This run uses the IHP SG13G2 PDK with a modified .lib file. The gates' delay, capacitance and power values were changed, so the results differ from those of the original IHP SG13G2. The other PDK files (.lef, .gds, wire RC) are unchanged.

$ cat src/rtl/pc_unit.sv
// Program-counter unit: fetch PC, fetch handshake, stall-time redirect queueing, trap redirects.
// Define PC_MISALIGN_TRAP_EN to trap on misaligned redirect targets instead of silently aligning them.
module pc_unit #(
   parameter int OPD_WIDTH = 32,
   parameter int PC_WIDTH  = 12,
   parameter int RESET_PC  = 0
) (
   input  logic                 clk,
   input  logic                 rst,
   input  logic                 branch,
   input  logic                 comp_result,
   input  logic                 jump,
   input  logic [OPD_WIDTH-1:0] alu_result,
   input  logic                 stall,
   input  logic                 trap,
   input  logic [PC_WIDTH-1:0]  trap_vector,
   input  logic                 fetch_ack,
   output logic                 fetch_req,
   output logic [PC_WIDTH-1:0]  pc,
   output logic [OPD_WIDTH-1:0] pc_plus4,
   output logic                 misalign
);

   typedef enum logic [1:0] {BOOT, REQ, STALL, TRAP} state_t;

   localparam logic [PC_WIDTH-1:0] RST_PC = PC_WIDTH'(RESET_PC);

   state_t              state, state_nxt;
   logic [PC_WIDTH-1:0] pc_nxt, pend_pc, pend_nxt, target, tvec, apply_pc;
   logic                pending, pending_nxt, misalign_nxt, redirect, apply;
   logic                unused_bits;

   assign redirect = jump | (branch & comp_result);
   assign tvec     = {trap_vector[PC_WIDTH-1:2], 2'b00};
`ifdef PC_MISALIGN_TRAP_EN
   assign target   = alu_result[PC_WIDTH-1:0];
`else
   assign target   = {alu_result[PC_WIDTH-1:2], 2'b00};
`endif
   assign unused_bits = ^{alu_result[OPD_WIDTH-1:PC_WIDTH], alu_result[1:0], trap_vector[1:0]};

   always_comb begin
      state_nxt    = state;
      pc_nxt       = pc;
      pend_nxt     = pend_pc;
      pending_nxt  = pending;
      misalign_nxt = 1'b0;
      fetch_req    = 1'b0;
      apply        = 1'b0;
      apply_pc     = pc;
      case (state)
         BOOT: state_nxt = REQ;
         REQ: begin
            fetch_req = 1'b1;
            if (trap) begin
               pc_nxt      = tvec;
               pending_nxt = 1'b0;
               state_nxt   = TRAP;
            end else if (fetch_ack && stall) begin
               state_nxt = STALL;
            end else if (fetch_ack) begin
               pending_nxt = 1'b0;
               if (pending) begin
                  apply    = 1'b1;
                  apply_pc = pend_pc;
               end else if (redirect) begin
                  apply    = 1'b1;
                  apply_pc = target;
               end else begin
                  pc_nxt = pc + PC_WIDTH'(4);
               end
            end
         end
         STALL: begin
            if (trap) begin
               pc_nxt      = tvec;
               pending_nxt = 1'b0;
               state_nxt   = TRAP;
            end else begin
               // The most recent redirect seen while stalled is the one that survives.
               if (redirect) begin
                  pend_nxt    = target;
                  pending_nxt = 1'b1;
               end
               if (!stall) begin
                  state_nxt   = REQ;
                  pending_nxt = 1'b0;
                  if (redirect) begin
                     apply    = 1'b1;
                     apply_pc = target;
                  end else if (pending) begin
                     apply    = 1'b1;
                     apply_pc = pend_pc;
                  end
               end
            end
         end
         TRAP: state_nxt = REQ;
         default: state_nxt = BOOT;
      endcase
      if (apply) begin
         pc_nxt = apply_pc;
`ifdef PC_MISALIGN_TRAP_EN
         if (apply_pc[1:0] != 2'b00) begin
            misalign_nxt = 1'b1;
            pc_nxt       = tvec;
            state_nxt    = TRAP;
         end
`endif
      end
   end

   always_ff @(posedge clk or posedge rst) begin
      if (rst) begin
         state    <= BOOT;
         pc       <= RST_PC;
         pc_plus4 <= OPD_WIDTH'(RST_PC) + OPD_WIDTH'(4);
         pend_pc  <= '0;
         pending  <= 1'b0;
         misalign <= 1'b0;
      end else begin
         state    <= state_nxt;
         pc       <= pc_nxt;
         pc_plus4 <= OPD_WIDTH'(pc_nxt) + OPD_WIDTH'(4);
         pend_pc  <= pend_nxt;
         pending  <= pending_nxt;
         misalign <= misalign_nxt;
      end
   end

endmodule
$ cat config.mk
export PLATFORM = ihp-sg13g2
export DESIGN_NAME = pc_unit
export DESIGN_NICKNAME = d
export VERILOG_FILES = /design/src/rtl/pc_unit.sv
export SDC_FILE = /design/constraint.sdc
export NUM_CORES = 1
export LEC_CHECK = 0
export BUFFER_PORTS_ARGS = -buffer_cell sg13g2_buf_4
export CORE_MARGIN = 35
export CORE_UTILIZATION = 55
export CTS_BUF_LIST = sg13g2_buf_2 sg13g2_buf_4 sg13g2_buf_8
export CTS_CLUSTER_SIZE = 6
export DETAILED_ROUTE_END_ITERATION = 10
export GPL_TIMING_DRIVEN = 0
export HOLD_SLACK_MARGIN = 0.02
export LIB_FILES = /design/modified/sg13g2_stdcell_typ_1p20V_25C.lib
export PLACE_DENSITY_LB_ADDON = 0.2
export SLEW_MARGIN = 20
export SYNTH_ARGS = -nofsm -noshare
export SYNTH_HDL_FRONTEND = slang
export SYNTH_SLANG_ARGS = --single-unit
$ cat constraint.sdc
create_clock -name clk -period 4.1 [get_ports clk]
set_input_delay 0.205 -clock clk [delete_from_list [all_inputs] [get_ports clk]]
set_output_delay 0.205 -clock clk [all_outputs]
set_load 0.05 [all_outputs]
$ cat ihp-sg13g2_excerpts/config.mk
# From ihp-sg13g2/config.mk (excerpt)
# A value set with ?= is a default, which the design's own settings replace.
export DONT_USE_CELLS += \
sg13g2_lgcp_1 \
sg13g2_sighold \
sg13g2_slgcp_1 \
sg13g2_dfrbp_2
export IO_PLACER_V ?= Metal2
export IO_PLACER_H ?= Metal3
export CORE_MARGIN ?= 17.5
export PLACE_DENSITY ?= 0.65
export MIN_ROUTING_LAYER    ?= Metal2
export MAX_ROUTING_LAYER    ?= Metal5
$ cat ihp-sg13g2_excerpts/tech.lef
# From ihp-sg13g2/lef/sg13g2_tech.lef (excerpt)
LAYER Metal2
  TYPE ROUTING ;
  DIRECTION VERTICAL ;
  PITCH 0.48 ;
  WIDTH 0.20 ;
END Metal2
LAYER Metal3
  TYPE ROUTING ;
  DIRECTION HORIZONTAL ;
  PITCH 0.42 ;
  WIDTH 0.20 ;
END Metal3
LAYER Metal4
  TYPE ROUTING ;
  DIRECTION VERTICAL ;
  PITCH 0.48 ;
  WIDTH 0.20 ;
END Metal4
LAYER Metal5
  TYPE ROUTING ;
  DIRECTION HORIZONTAL ;
  PITCH 0.42 ;
  WIDTH 0.20 ;
END Metal5
# From ihp-sg13g2/lef/sg13g2_stdcell.lef (excerpt)
SITE CoreSite
  CLASS CORE ;
  SIZE 0.48 BY 3.78 ;
END CoreSite
$ cat ihp-sg13g2_excerpts/setRC.tcl
# From ihp-sg13g2/setRC.tcl (excerpt)
# kohm/um and pF/um, for estimates until the routed wires are extracted.
set_layer_rc -layer Metal2 -resistance 2.53519E-03 -capacitance 1.69121E-04
set_layer_rc -layer Metal3 -resistance 1.54329E-03 -capacitance 1.82832E-04
set_layer_rc -layer Metal4 -resistance 6.31424E-04 -capacitance 1.66454E-04
set_layer_rc -layer Metal5 -resistance 6.84051E-04 -capacitance 8.57431E-05
set_wire_rc -signal -resistance 2.07259E-03 -capacitance 1.73072E-04
set_wire_rc -clock -resistance 2.48603E-03 -capacitance 1.44812E-04
$ cat ihp-sg13g2_excerpts/modified/cells.lib
/* Modified .lib (not the original IHP SG13G2 values) */
/* Excerpt of the modified library that the flow read. It holds, for a selection of cell families,
   the type with the most instances after synthesis (run 1). Some cells of the worst setup path
   after layout (run 1) are included. Delay tables are given for some arcs of that path, cut to the
   rows and columns near its slews and loads. Of an arc's conditions, only those that set its delay
   on the path are kept. The other tables are samples, cut to their first index points. Everything
   else is left out. */
/* /design/modified/sg13g2_stdcell_typ_1p20V_25C.lib (modified) */
library (sg13g2_stdcell_typ_1p20V_25C) {
  delay_model : table_lookup;
  capacitive_load_unit (1,pf);
  leakage_power_unit : "1pW";
  time_unit : "1ns";
  voltage_unit : "1V";
  nom_voltage : 1.2;
  power_lut_template (POWER_7x7ds1) {
    variable_1 : input_transition_time;
    variable_2 : total_output_net_capacitance;
  }
  lu_table_template (TIMING_DELAY_7x7ds1) {
    variable_1 : input_net_transition;
    variable_2 : total_output_net_capacitance;
  }
  power_lut_template (passive_POWER_7x1ds1) {
    variable_1 : input_transition_time;
  }
  cell (sg13g2_a21o_1) {
    area : 12.7008;
    pin (X) {
      direction : "output";
      function : "((A1*A2)+B1)";
      timing () {
        related_pin : "A2";
        timing_sense : positive_unate;
        timing_type : combinational;
        when : "!B1";
        cell_rise (TIMING_DELAY_7x7ds1) {
          index_1 ("0.174, 0.3294, 0.6408, 1.263");
          index_2 ("0.001, 0.0234");
          values ( \
            "0.22463, 0.338558", \
            "0.282457, 0.399497", \
            "0.366679, 0.491846", \
            "0.48072, 0.623778" \
          );
        }
      }
    }
    pin (A1) {
      direction : "input";
      capacitance : 0.00366873;
    }
    pin (A2) {
      direction : "input";
      capacitance : 0.00378991;
    }
    pin (B1) {
      direction : "input";
      capacitance : 0.0035527;
    }
  }
  cell (sg13g2_a21oi_1) {
    area : 9.072;
    cell_leakage_power : 101.885;
    pin (Y) {
      direction : "output";
      function : "!((A1*A2)+B1)";
    }
    pin (A1) {
      direction : "input";
      capacitance : 0.00406879;
    }
    pin (A2) {
      direction : "input";
      capacitance : 0.00411681;
    }
    pin (B1) {
      direction : "input";
      capacitance : 0.00388569;
    }
  }
  cell (sg13g2_and2_1) {
    area : 9.072;
    cell_leakage_power : 134.858;
    pin (X) {
      direction : "output";
      function : "(A*B)";
      timing () {
        related_pin : "A";
        timing_sense : positive_unate;
        timing_type : combinational;
        cell_rise (TIMING_DELAY_7x7ds1) {
          index_1 ("0.0186, 0.0966");
          index_2 ("0.001, 0.0234");
          values ( \
            "0.0556899, 0.113469", \
            "0.0827292, 0.141326" \
          );
        }
      }
    }
    pin (A) {
      direction : "input";
      capacitance : 0.0032799;
    }
    pin (B) {
      direction : "input";
      capacitance : 0.00327159;
    }
  }
  cell (sg13g2_buf_1) {
    area : 7.2576;
    cell_leakage_power : 68.3965;
    pin (X) {
      direction : "output";
      function : "A";
      timing () {
        related_pin : "A";
        timing_sense : positive_unate;
        timing_type : combinational;
        cell_rise (TIMING_DELAY_7x7ds1) {
          index_1 ("0.0186, 0.0966, 0.174");
          index_2 ("0.0234, 0.039, 0.0648");
          values ( \
            "0.151063, 0.208147, 0.302373", \
            "0.195489, 0.252666, 0.346744", \
            "0.22372, 0.280789, 0.375025" \
          );
        }
      }
      internal_power () {
        related_pin : "A";
        rise_power (POWER_7x7ds1) {
          index_1 ("0.0186, 0.0966, 0.174");
          index_2 ("0.001, 0.0234");
          values ( \
            "0.00651444, 0.00698184", \
            "0.00620508, 0.00658819", \
            "0.00624839, 0.00652943" \
          );
        }
      }
    }
    pin (A) {
      direction : "input";
      capacitance : 0.00226339;
    }
  }
  cell (sg13g2_buf_2) {
    area : 9.072;
    pin (X) {
      direction : "output";
      function : "A";
      timing () {
        related_pin : "A";
        timing_sense : positive_unate;
        timing_type : combinational;
        cell_rise (TIMING_DELAY_7x7ds1) {
          index_1 ("0.0186, 0.0966");
          index_2 ("0.001, 0.0468, 0.078");
          values ( \
            "0.0734495, 0.165325, 0.222657", \
            "0.122496, 0.215787, 0.273056" \
          );
        }
      }
    }
    pin (A) {
      direction : "input";
      capacitance : 0.00261926;
    }
  }
  cell (sg13g2_dfrbpq_1) {
    area : 48.9888;
    cell_leakage_power : 510.516;
    pin (Q) {
      direction : "output";
      function : "IQ";
      timing () {
        related_pin : "CLK";
        timing_sense : non_unate;
        timing_type : rising_edge;
        cell_rise (TIMING_DELAY_7x7ds1) {
          index_1 ("0.0186, 0.0966");
          index_2 ("0.001, 0.0234");
          values ( \
            "0.229779, 0.325687", \
            "0.285008, 0.381762" \
          );
        }
      }
    }
    pin (CLK) {
      direction : "input";
      capacitance : 0.00301895;
      internal_power () {
        rise_power (passive_POWER_7x1ds1) {
          index_1 ("0.0186, 0.0966");
          values ( \
            "0.0132562, 0.0127926" \
          );
        }
      }
    }
    pin (D) {
      direction : "input";
      capacitance : 0.00154739;
    }
    pin (RESET_B) {
      direction : "input";
      capacitance : 0.00554446;
    }
    ff (IQ,IQN) {
      clear : "RESET_B'";
      clocked_on : "CLK";
      next_state : "D";
    }
  }
  cell (sg13g2_inv_1) {
    area : 5.4432;
    cell_leakage_power : 76.2339;
    pin (Y) {
      direction : "output";
      function : "!(A)";
      timing () {
        related_pin : "A";
        timing_sense : negative_unate;
        timing_type : combinational;
        cell_rise (TIMING_DELAY_7x7ds1) {
          index_1 ("0.0186, 0.0966");
          index_2 ("0.001, 0.0234, 0.039");
          values ( \
            "0.0187139, 0.0772562, 0.116605", \
            "0.0362484, 0.115915, 0.156831" \
          );
        }
      }
    }
    pin (A) {
      direction : "input";
      capacitance : 0.00364166;
    }
  }
  cell (sg13g2_mux2_1) {
    area : 18.144;
    cell_leakage_power : 162.584;
    pin (X) {
      direction : "output";
      function : "(!S*A0)+(S*A1)";
      timing () {
        related_pin : "A0";
        timing_sense : positive_unate;
        timing_type : combinational;
        cell_rise (TIMING_DELAY_7x7ds1) {
          index_1 ("0.0186, 0.0966, 0.174");
          index_2 ("0.001, 0.0234");
          values ( \
            "0.0730967, 0.138437", \
            "0.105955, 0.171603", \
            "0.128315, 0.194789" \
          );
        }
      }
      internal_power () {
        related_pin : "S";
        rise_power (POWER_7x7ds1) {
          index_1 ("0.0186, 0.0966, 0.174");
          index_2 ("0.001, 0.0234, 0.039");
          values ( \
            "0.00780602, 0.00813334, 0.00815699", \
            "0.00772747, 0.00803819, 0.00808841", \
            "0.00770064, 0.00795047, 0.00800344" \
          );
        }
      }
    }
    pin (A0) {
      direction : "input";
      capacitance : 0.00311422;
    }
    pin (A1) {
      direction : "input";
      capacitance : 0.00323076;
    }
    pin (S) {
      direction : "input";
      capacitance : 0.00565635;
    }
  }
  cell (sg13g2_nand2_1) {
    area : 7.2576;
    cell_leakage_power : 47.1224;
    pin (Y) {
      direction : "output";
      function : "!(A*B)";
    }
    pin (A) {
      direction : "input";
      capacitance : 0.00251076;
    }
    pin (B) {
      direction : "input";
      capacitance : 0.00259096;
    }
  }
  cell (sg13g2_nand3b_1) {
    area : 12.7008;
    pin (Y) {
      direction : "output";
      function : "!(!A_N*B*C)";
      timing () {
        related_pin : "A_N";
        timing_sense : positive_unate;
        timing_type : combinational;
        cell_fall (TIMING_DELAY_7x7ds1) {
          index_1 ("0.174, 0.3294");
          index_2 ("0.001, 0.0234, 0.039");
          values ( \
            "0.141117, 0.294299, 0.39839", \
            "0.172096, 0.325093, 0.429136" \
          );
        }
      }
    }
    pin (A_N) {
      direction : "input";
      capacitance : 0.00193363;
    }
    pin (B) {
      direction : "input";
      capacitance : 0.00258659;
    }
    pin (C) {
      direction : "input";
      capacitance : 0.00260116;
    }
  }
  cell (sg13g2_nor2_1) {
    area : 7.2576;
    cell_leakage_power : 103.654;
    pin (Y) {
      direction : "output";
      function : "!(A+B)";
    }
    pin (A) {
      direction : "input";
      capacitance : 0.00273661;
    }
    pin (B) {
      direction : "input";
      capacitance : 0.00262715;
    }
  }
  cell (sg13g2_nor2b_2) {
    area : 12.7008;
    pin (Y) {
      direction : "output";
      function : "!(A+!B_N)";
      timing () {
        related_pin : "A";
        timing_sense : negative_unate;
        timing_type : combinational;
        cell_fall (TIMING_DELAY_7x7ds1) {
          index_1 ("0.174, 0.3294, 0.6408");
          index_2 ("0.001, 0.0468");
          values ( \
            "0.0667188, 0.212159", \
            "0.0835245, 0.282486", \
            "0.105209, 0.385834" \
          );
        }
      }
    }
    pin (A) {
      direction : "input";
      capacitance : 0.00510449;
    }
    pin (B_N) {
      direction : "input";
      capacitance : 0.00241242;
    }
  }
  cell (sg13g2_o21ai_1) {
    area : 9.072;
    cell_leakage_power : 103.845;
    pin (Y) {
      direction : "output";
      function : "!((A1+A2)*B1)";
      timing () {
        related_pin : "A1";
        timing_sense : negative_unate;
        timing_type : combinational;
        cell_rise (TIMING_DELAY_7x7ds1) {
          index_1 ("0.0186, 0.0966, 0.174");
          index_2 ("0.001, 0.0234, 0.039");
          values ( \
            "0.070852, 0.237045, 0.350843", \
            "0.101069, 0.271394, 0.385492", \
            "0.120717, 0.300791, 0.415307" \
          );
        }
      }
    }
    pin (A1) {
      direction : "input";
      capacitance : 0.00377614;
    }
    pin (A2) {
      direction : "input";
      capacitance : 0.00374147;
    }
    pin (B1) {
      direction : "input";
      capacitance : 0.00359479;
    }
  }
  cell (sg13g2_or2_1) {
    area : 9.072;
    cell_leakage_power : 93.0649;
    pin (X) {
      direction : "output";
      function : "(A+B)";
      timing () {
        related_pin : "A";
        timing_sense : positive_unate;
        timing_type : combinational;
        cell_rise (TIMING_DELAY_7x7ds1) {
          index_1 ("0.0186, 0.0966");
          index_2 ("0.001, 0.0234, 0.039");
          values ( \
            "0.0586214, 0.127235, 0.172405", \
            "0.0972716, 0.166429, 0.211655" \
          );
        }
      }
    }
    pin (A) {
      direction : "input";
      capacitance : 0.00249344;
    }
    pin (B) {
      direction : "input";
      capacitance : 0.00232009;
    }
  }
  cell (sg13g2_tielo) {
    area : 7.2576;
    cell_leakage_power : 71.7315;
    pin (L_LO) {
      direction : "output";
      function : "0";
    }
  }
  cell (sg13g2_xnor2_1) {
    area : 14.5152;
    cell_leakage_power : 202.558;
    pin (Y) {
      direction : "output";
      function : "!(A^B)";
      timing () {
        related_pin : "B";
        timing_sense : positive_unate;
        timing_type : combinational;
        when : "A";
        cell_fall (TIMING_DELAY_7x7ds1) {
          index_1 ("0.174, 0.3294");
          index_2 ("0.001, 0.0234");
          values ( \
            "0.165915, 0.292025", \
            "0.205558, 0.335179" \
          );
        }
      }
    }
    pin (A) {
      direction : "input";
      capacitance : 0.00517205;
    }
    pin (B) {
      direction : "input";
      capacitance : 0.00468125;
    }
  }
}
The following results are with the modified .lib, not the original.
# After elaboration in Yosys (flattened, before gate mapping)
# Index checks and enable logic that the tools add are counted.
# W data, S select, Z words.
dict set report totals {
  reg_bits 38
  input_bits 52
  out_inout_bits 46
}
dict set report classes {
  addsub 2
  eq_ne 8
  n_mux 41
  bitwise_logic 3
  reduce_logical 7
}
# operator count
set ops {}
lappend ops {{$mux W12} 16}
lappend ops {{$pmux W12 S2} 2}
lappend ops {{$mux W1} 16}
lappend ops {{$add A12 B3 Y13 const B} 1}
lappend ops {{$add A12 B3 Y12 const B} 1}
lappend ops {{$ne A3 B3 Y1 const B} 4}
lappend ops {{$mux W2} 4}
lappend ops {{$pmux W2 S3} 1}
lappend ops {{$eq A2 B2 Y1 const B} 2}
lappend ops {{$ne A4 B4 Y1 const B} 1}
lappend ops {{$pmux W1 S2} 2}
lappend ops {{$reduce_and A4 Y1} 1}
lappend ops {{$reduce_and A3 Y1} 1}
lappend ops {{$eq A2 B1 Y1 const B} 1}
lappend ops {{$logic_not A2 Y1} 1}
lappend ops {{$reduce_and A2 Y1} 1}
lappend ops {{$reduce_bool A2 Y1} 1}
lappend ops {{$reduce_or A2 Y1} 1}
lappend ops {{$and A1 B1 Y1} 1}
lappend ops {{$logic_and A1 B1 Y1} 1}
lappend ops {{$not A1 Y1} 1}
lappend ops {{$or A1 B1 Y1} 1}

# Logic depth before layout (Yosys ltp)
# Gate-level depths: netlist (run 1).
dict set report logic_depth {
  word_depth 10
  depth_mapped 11
  mapped_depth_nobuf 10
}

# Least setup slack after synthesis (run 1)
# OpenSTA, ideal clock, no wires.
dict set report synth_path {
  path_type {register to register}
  from {reg state[1]}
  to {reg pc_plus4[11]}
  setup_time_ns 0.187
  t_arrival_ns 2.498
  required_ns 3.913
  setup_slack_ns 1.414
  path_stages_with_launch 10
  path_buffers 0
  synth_period_minus_slack_ns 2.686
  cell_sequence {dfrbpq_1 nand2b_1 inv_1 nor2_1 a21o_1 a221oi_1 a221oi_1 nand4_1 nand3b_1 xnor2_1}
}
dict set report synth_between {
  elab_chain_cells 4
}
# element line_no
set synth_rtl {}
lappend synth_rtl {{start: declaration} 28} ;# state_t state, state_nxt;
lappend synth_rtl {{start signal: assignment} 122} ;# state <= state_nxt;
lappend synth_rtl {{$eq A2 B2 Y1 / $eq A2 B1 Y1 (equally long branches)} 51} ;# case (state)
lappend synth_rtl {{$pmux W12 S2 / $pmux W1 S2 (equally long branches)} 51}
lappend synth_rtl {{$mux W12 *} 101} ;# if (apply) begin
lappend synth_rtl {{$add A12 B3 Y13 *} 124} ;# pc_plus4 <= OPD_WIDTH'(pc_nxt) + OPD_WIDTH'(4);
lappend synth_rtl {{end signal: assignment} 117} ;# pc_plus4 <= OPD_WIDTH'(RST_PC) + OPD_WIDTH'(4);
lappend synth_rtl {{end signal: assignment} 124}
lappend synth_rtl {{end: declaration} 20} ;# output logic [OPD_WIDTH-1:0] pc_plus4,
# Every way passes the cells marked *; elsewhere a longest branch is shown, timed or not.
# A chain may end at the register's enable or synchronous reset.

# Worst setup path in the final report (run 1)
dict set report layout_path {
  from {reg state[0]}
  to {reg pc_plus4[11]}
}
# The elaborated chain is that of the path after synthesis.

# The excerpt's cells in the synthesized netlist (run 1)
# cell_type count area_um2
set synth_cells_by_type {}
lappend synth_cells_by_type {dfrbpq_1 36 1763.6}
lappend synth_cells_by_type {buf_1 35 254.0}
lappend synth_cells_by_type {a21oi_1 26 235.9}
lappend synth_cells_by_type {nand2_1 25 181.4}
lappend synth_cells_by_type {o21ai_1 24 217.7}
lappend synth_cells_by_type {mux2_1 23 417.3}
lappend synth_cells_by_type {nor2_1 16 116.1}
lappend synth_cells_by_type {inv_1 16 87.1}
lappend synth_cells_by_type {and2_1 13 117.9}
lappend synth_cells_by_type {a21o_1 11 139.7}
lappend synth_cells_by_type {xnor2_1 6 87.1}
lappend synth_cells_by_type {nand3b_1 4 50.8}
lappend synth_cells_by_type {or2_1 4 36.3}
lappend synth_cells_by_type {buf_2 3 27.2}
lappend synth_cells_by_type {nor2b_2 1 12.7}
lappend synth_cells_by_type {tielo 1 7.3}
lappend synth_cells_by_type {{types not in the excerpt (13)} 78 856.0}
lappend synth_cells_by_type {{all cells} 322 4608.2}

# Cell delays on the worst setup path of the routed design (run 1)
# Extracted parasitics: loads include the wires, and delays are computed at the effective capacitance, not at the whole load.
dict set report layout_launch {
  path_type {register to register}
  launch_clock_arrival_ns 0.3154
}
# cell_type pins edges wire_delay_in_ns input_slew_ns fanout load_cap_pF cell_delay_ns
set layout_path_arcs {}
lappend layout_path_arcs {dfrbpq_1 CLK->Q rise->rise 0.0000 0.0582 3 0.0101 0.2968}
lappend layout_path_arcs {buf_2 A->X rise->rise 0.0001 0.0739 3 0.0187 0.1441}
lappend layout_path_arcs {buf_1 A->X rise->rise 0.0002 0.0650 8 0.0493 0.2718}
lappend layout_path_arcs {nor2b_2 A->Y rise->fall 0.0004 0.2690 7 0.0405 0.2300}
lappend layout_path_arcs {nor2_1 A->Y fall->rise 0.0004 0.1838 7 0.0391 0.4404}
lappend layout_path_arcs {a21o_1 A2->X rise->rise 0.0002 0.4574 3 0.0144 0.3887}
lappend layout_path_arcs {nand3b_1 C->Y rise->fall 0.0001 0.1320 1 0.0056 0.1366}
lappend layout_path_arcs {a221oi_1 B1->Y fall->rise 0.0000 0.1141 4 0.0271 0.5755}
lappend layout_path_arcs {nand4_1 D->Y rise->fall 0.0008 0.6768 4 0.0187 0.4206}
lappend layout_path_arcs {nand3b_1 A_N->Y fall->fall 0.0003 0.3158 3 0.0179 0.2845}
lappend layout_path_arcs {xnor2_1 B->Y fall->fall 0.0002 0.2075 1 0.0037 0.1898}
dict set report layout_path_end {
  t_arrival_ns 3.6970
  required_ns 4.2317
  setup_slack_ns 0.5347
}

The following results are with the modified .lib, not the original.
==> impl_metrics.yaml, run 1 <==
route:
  ant_nets: 0
  dr_wl_metal4_um: 634
  wl_metal3_mm: 5.41
  drc: 0
  wl_metal2_mm: 6.42
  drt-pass1-iter-count: 5
  wl_mm: 12.5
  dr.first_iter.drc_count: 240
  routed_via_density: 6.30
  routedWlPerCell_um: 29.3
  routed-via-count: 2685
clock_tree:
  ctsHtreeMaxLevel: 3
  clock-sinks: 36
  cts_hold_buf: 0
  cts_root_buffer: "buf_4"
  worstSkewPairLatency_ns: 0.32
  cts-buffers-inserted: 9
  clk_pin_slew_ns: 0.06
  post-cts-setup-buffers: 0
  cts_buffer_depth: 2
  post_cts_resized: 0
  cts_tree: "done"
sta:
  skew_ns: 0.0103
  setup_slack_ns: 0.535
  finalSetupTns_ns: 0
  period_needed_ns: 3.57
  slew_headroom_pct: 57.7
  worst_slew_pin_slew_ns: 1.06
  hold_viol_final: 0
  drv_fanout: 0
  rsz0062_at_grt: "false"
  post-route-period-util_pct: 87.0
  slew_violations: 0
  fmax_ghz: 0.280
  setup_viol: 0
setup_path:
  required_ns: 4.23
  r2r_cells: 10
  arrival_ns: 3.70
  timing.reg2reg.setup_slack_ns: 0.53
  path_cells: "buf_2 > buf_1 > nor2b_2 > nor2_1 > a21o_1 > nand3b_1 > a221oi_1 > nand4_1 > nand3b_1 > xnor2_1"
  cp_slowest_cell: "a221oi_1"
  critPathMaxStageDelay_ns: 0.58
  crit_path_frequent_cell: "nand3b_1"
  rr_startpoint: "state[0]"
  startpoint_type: "flop"
  critPathKind: "reg -> reg"
  cp_max_fo: 8
  end_kind: "flop"
  rr_endpoint: "pc_plus4[11]"
floorplan:
  die_h_um: 162
  start_util_pct: 58.1
  io_pins: 98
  die_x_um: 162
  rows: 23
  die_area_um2: 26100
  tapCellCount: 0
  coreArea_um2: 7930
worst_hold_path:
  hold_start: "alu_result[2]"
  hold_end: "pend_pc[2]"
  hold_path_class: "in -> reg"
  hold_depth: 2
cells_and_area:
  drive_above_1_share_pct: 15.5
  n_fill_cell: 387
  regArea_um2: 1760
  multi_input_area_um2: 2470
  antennaDiodeCount: 0
  area_growth_pct: 25.8
  fin_cells: 426
  final_cell_area_um2: 5800
  fin_nets: 476
placement:
  gp_congestion: 0.524
  dp_cells: 413
  place_area_um2: 5650
  portBuffers: 52
  post-dp-hpwl_mm: 10.5
  post-place-ws_ns: 0.628
grt:
  grt_pass1_wl_mm: 18.7
  first_global_vias: 2614
  overflow: 0
  antenna_found_initial: 0
  grt_start_max_net_pins: 9
  track_usage_pct: 6.45
synthesis:
  synth_cells: 322
  avgSynthCellArea_um2: 14.3
  ys_warn_count: 1
  netlist_area_um2: 4610
  synth_seq_area_share_pct: 38.3
  synth.distinct_cells: 29
  ys_ff_latch: 36
  ys.flop_type: "dfrbpq_1"
power_and_ir_drop:
  vdd_ir_drop_max_v: 0.00232
  power_density_nw_per_um2: 259
  leakagePower_nw: 175
status:
  status: "complete, no violations"
flow_run:
  maxCapViolations: 0
-- how the worst max path moves through the flow --
stage                      from           end  slack (ns)  cells after the start
floorplan              state[1]  pc_plus4[11]        1.41                      9
global placement    comp_result  pc_plus4[11]        0.76                      9
detailed placement      pending  pc_plus4[11]        0.63                     10
CTS                     pending  pc_plus4[11]        0.59                     10
global route            pending  pc_plus4[11]        0.19                     10
finish                 state[0]  pc_plus4[11]        0.53                     10
-- per-stage QoR --
| step | utilization (%) | total power [W] | hold WS (ns) |
|---|---|---|---|
| final | 73.1 | 0.00150 | 0.103 |
| after global routing | 73.1 | 0.00156 | 0.0818 |
| after CTS | 73.1 | 0.00151 | 0.0917 |
| after detailed placement | 71.2 | 0.00133 | 0.383 |
| after global placement | 69.4 | 0.00130 | 0.375 |
| after floorplan | - | 0.00113 | 0.322 |
-- where the power goes --
part | total [W] | switching [W] | internal, W
clock network | 0.000182 | 0.0000887 | 0.0000936
logic | 0.000537 | 0.000327 | 0.000209
registers | 0.000784 | 0.0000566 | 0.000727
total | 0.00150 | 0.000473 | 0.00103
-- cells in the final DEF (no fill, tap or decap), types with 12 or more instances in the layout --
cell and count:
inv_1 20, and2_1 13, buf_4 61, a21oi_1 26, tielo 20, nor2_1 16
buf_1 55, mux2_1 23, nor3_1 13, o21ai_1 24, nand2_1 25, dfrbpq_1 36
nand3_1 12
-- registers in the layout (all words and copies together) (netlist names) --
name and count:
pc_plus4 13, pc 10, pend_pc 10, state 2, pending 1
-- Yosys cell counts, drive strengths merged (6+ instances only) --
| master | number | area (um^2) |
|---|---|---|
| inv | 16 | 87.1 |
| buf | 38 | 281 |
| mux2 | 23 | 417 |
| a221oi | 8 | 116 |
| a21o | 11 | 140 |
| nand2b | 6 | 54.4 |
| nand3 | 12 | 109 |
| and2 | 13 | 118 |
| o21ai | 24 | 218 |
| nor2 | 16 | 116 |
| a21oi | 27 | 250 |
| nand2 | 25 | 181 |
| nor4 | 8 | 87.1 |
| nor3 | 13 | 118 |
| a22oi | 11 | 119 |
| dfrbpq | 36 | 1760 |
| xnor2 | 6 | 87.1 |
-- layout make-up --
class,instances,area share [%]
multi-input cells,231,42.6
flip-flops and latches,36,30.4
repair buffers,72,15.5
plain buffers,38,4.85
tie cells,20,2.50
clock buffers,9,2.25
inverters,16,1.50
clock inverters,4,0.375
-- logic make-up (layout without fill, tap and decap cells) --
| logic type | Yosys count | after routing | share of synthesized area (%) |
|---|---|---|---|
| XOR/XNOR | 11 | 11 | 3.46 |
| other | 1 | 20 | 0.157 |
| AO/OA/AOI/OAI | 81 | 81 | 18.3 |
| flip-flops | 36 | 36 | 38.3 |
| buffers and inverters | 54 | 139 | 7.99 |
| multiplexers | 23 | 23 | 9.06 |
| AND/OR/NAND/NOR | 116 | 116 | 22.8 |
-- metal layers --
metal   global-route usage, %  vias up  share of wire [%]
Metal5                      0        -               0.27
Metal4                 0.0169        8                5.1
Metal3                   9.91      137                 43
Metal2                   16.6     1200                 51
Metal1                      -     1340                  -
-- worst max-delay path, delay by kind of cell (launching register included) --
family | cells | cell delay [ns]
compound gates | 2 | 0.97
flops | 1 | 0.30
simple gates | 5 | 1.51
buf+inv | 2 | 0.41
xor+xnor | 1 | 0.19
Power figures use the tool's default switching activity.
==> run 2: changes to the inputs <==
- CORE_ASPECT_RATIO: not set -> 0.5
- CORE_UTILIZATION: 55 -> 50
The following results are with the modified .lib, not the original.
==> run 2 against run 1 <==
Non-clock buffer count is 1 higher. First-iteration DRC count is 30% lower. Clock power hardly changed. Global-route usage is 0.40 points lower. Sequential power hardly changed. Fmax is 4.1% higher. Worst hold slack better by 0.017 ns. Via count is 2.6% higher. Critical endpoint unchanged.
==> impl_metrics.yaml, run 2 (synthesis results as in run 1) <==
status:
  status: "complete, no violations"
sta:
  slew_violations: 0
  setup_slack_ns: 0.674
  hold_viol_final: 0
  rsz0062_at_grt: "false"
  slew_headroom_pct: 59.5
  post-route-period-util_pct: 83.6
  setup_viol: 0
  skew_ns: 0.0197
  worst_slew_pin_slew_ns: 1.02
  finalSetupTns_ns: 0
  fmax_ghz: 0.292
  period_needed_ns: 3.43
  drv_fanout: 0
setup_path:
  required_ns: 4.23
  r2r_cells: 10
  path_cells: "buf_2 > buf_1 > inv_1 > a221oi_1 > a21o_1 > a221oi_1 > a221oi_1 > nand4_1 > nand3b_1 > xnor2_1"
  critPathMaxStageDelay_ns: 0.66
  path_buf_inv: 3
  crit_path_frequent_cell: "a221oi_1"
  critPathKind: "reg -> reg"
  arrival_ns: 3.55
  cp_slowest_cell: "a221oi_1"
  rr_startpoint: "pending"
  end_kind: "flop"
  critPathTopFamily: "compound AO/OA/AOI/OAI gates"
  rr_endpoint: "pc_plus4[11]"
  cp_max_fo: 8
  timing.reg2reg.setup_slack_ns: 0.67
  startpoint_type: "flop"
route:
  routed_via_density: 6.45
  routed-via-count: 2754
  drt-pass1-iter-count: 4
  wl_mm: 13.0
  ant_nets: 0
  dr_wl_metal4_um: 895
  drc: 0
  top_layer_used: "Metal5"
  wl_metal2_mm: 5.58
  dr.first_iter.drc_count: 168
  routedWlPerCell_um: 30.5
  wl_metal3_mm: 6.42
clock_tree:
  cts-buffers-inserted: 9
  cts_buffer_depth: 2
  cts_hold_buf: 0
  clock-sinks: 36
  post-cts-setup-buffers: 0
  cts_tree: "done"
  clk_pin_slew_ns: 0.07
  ctsHtreeMaxLevel: 3
  post_cts_resized: 0
  cts_root_buffer: "buf_4"
  worstSkewPairLatency_ns: 0.32
power_and_ir_drop:
  leakagePower_nw: 236
  vdd_ir_drop_max_v: 0.00185
  power_density_nw_per_um2: 260
floorplan:
  start_util_pct: 53.0
  io_pins: 98
  die_h_um: 138
  die_x_um: 206
  coreArea_um2: 8700
  rows: 17
  die_area_um2: 28400
  tapCellCount: 0
worst_hold_path:
  hold_start: "alu_result[2]"
  hold_end: "pend_pc[2]"
  hold_path_class: "in -> reg"
  hold_depth: 2
cells_and_area:
  final_cell_mix: "buf_4, buf_1, dfrbpq_1"
  top_register: "pc_plus4"
  n_fill_cell: 433
  antennaDiodeCount: 0
  reg_top3: "pc_plus4 x13, pc x10, pend_pc x10"
  largest_reg_flops: 13
  multi_input_area_um2: 2470
  fin_cells: 427
  area_growth_pct: 26.0
  layout_commonest_cell: "buf_4"
  drive_above_1_share_pct: 15.5
  regArea_um2: 1760
  fin_nets: 477
placement:
  gp_congestion: 0.542
  post-place-ws_ns: 0.725
  portBuffers: 52
  dp_cells: 414
  post-dp-hpwl_mm: 10.8
grt:
  track_usage_pct: 6.04
  grt_start_max_net_pins: 9
  grt_pass1_wl_mm: 19.4
  antenna_found_initial: 0
  first_global_vias: 2726
  overflow: 0
flow_run:
  maxCapViolations: 0
## run 2: metal layers
metal / up-vias / global-route usage (%)
Metal5: - / 0.0732
Metal4: 10 / 0
Metal3: 165 / 10.7
Metal2: 1241 / 13.6
Metal1: 1338 / -
## run 2: where the power goes
group          internal [W]  switching (W)
combinational      0.000210       0.000330
clock             0.0000937      0.0000902
sequential         0.000727      0.0000589
total               0.00103       0.000479
## run 2: layout make-up
type	count	share of cell area, %
Multi-Input combinational cell	231	42.5
Clock inverter	4	0.375
Timing Repair Buffer	73	15.6
Buffer	38	4.84
Inverter	16	1.50
Clock buffer	9	2.25
Sequential cell	36	30.4
Tie cell	20	2.50
## run 2: worst max-delay path by stage
stage | start | to | slack [ns] | cells after the start
2_1_floorplan | state[1] | pc_plus4[11] | 1.41 | 9
5_1_grt | pending | pc_plus4[11] | 0.37 | 10
4_1_cts | pending | pc_plus4[11] | 0.71 | 10
6_report | pending | pc_plus4[11] | 0.67 | 10
3_3_place_gp | comp_result | pc_plus4[11] | 0.87 | 9
3_5_place_dp | comp_result | pc_plus4[11] | 0.72 | 10
## run 2: metrics by stage
step           util [%]  total power, W  hold slack, ns  area (um^2)
5_1_grt            66.8         0.00157          0.0769         5810
6_report           66.8         0.00151           0.120         5810
3_5_place_dp       65.0         0.00133           0.381         5650
2_1_floorplan         -         0.00113           0.322         4750
4_1_cts            66.8         0.00152          0.0983         5810
3_3_place_gp       63.2         0.00131           0.372         5500
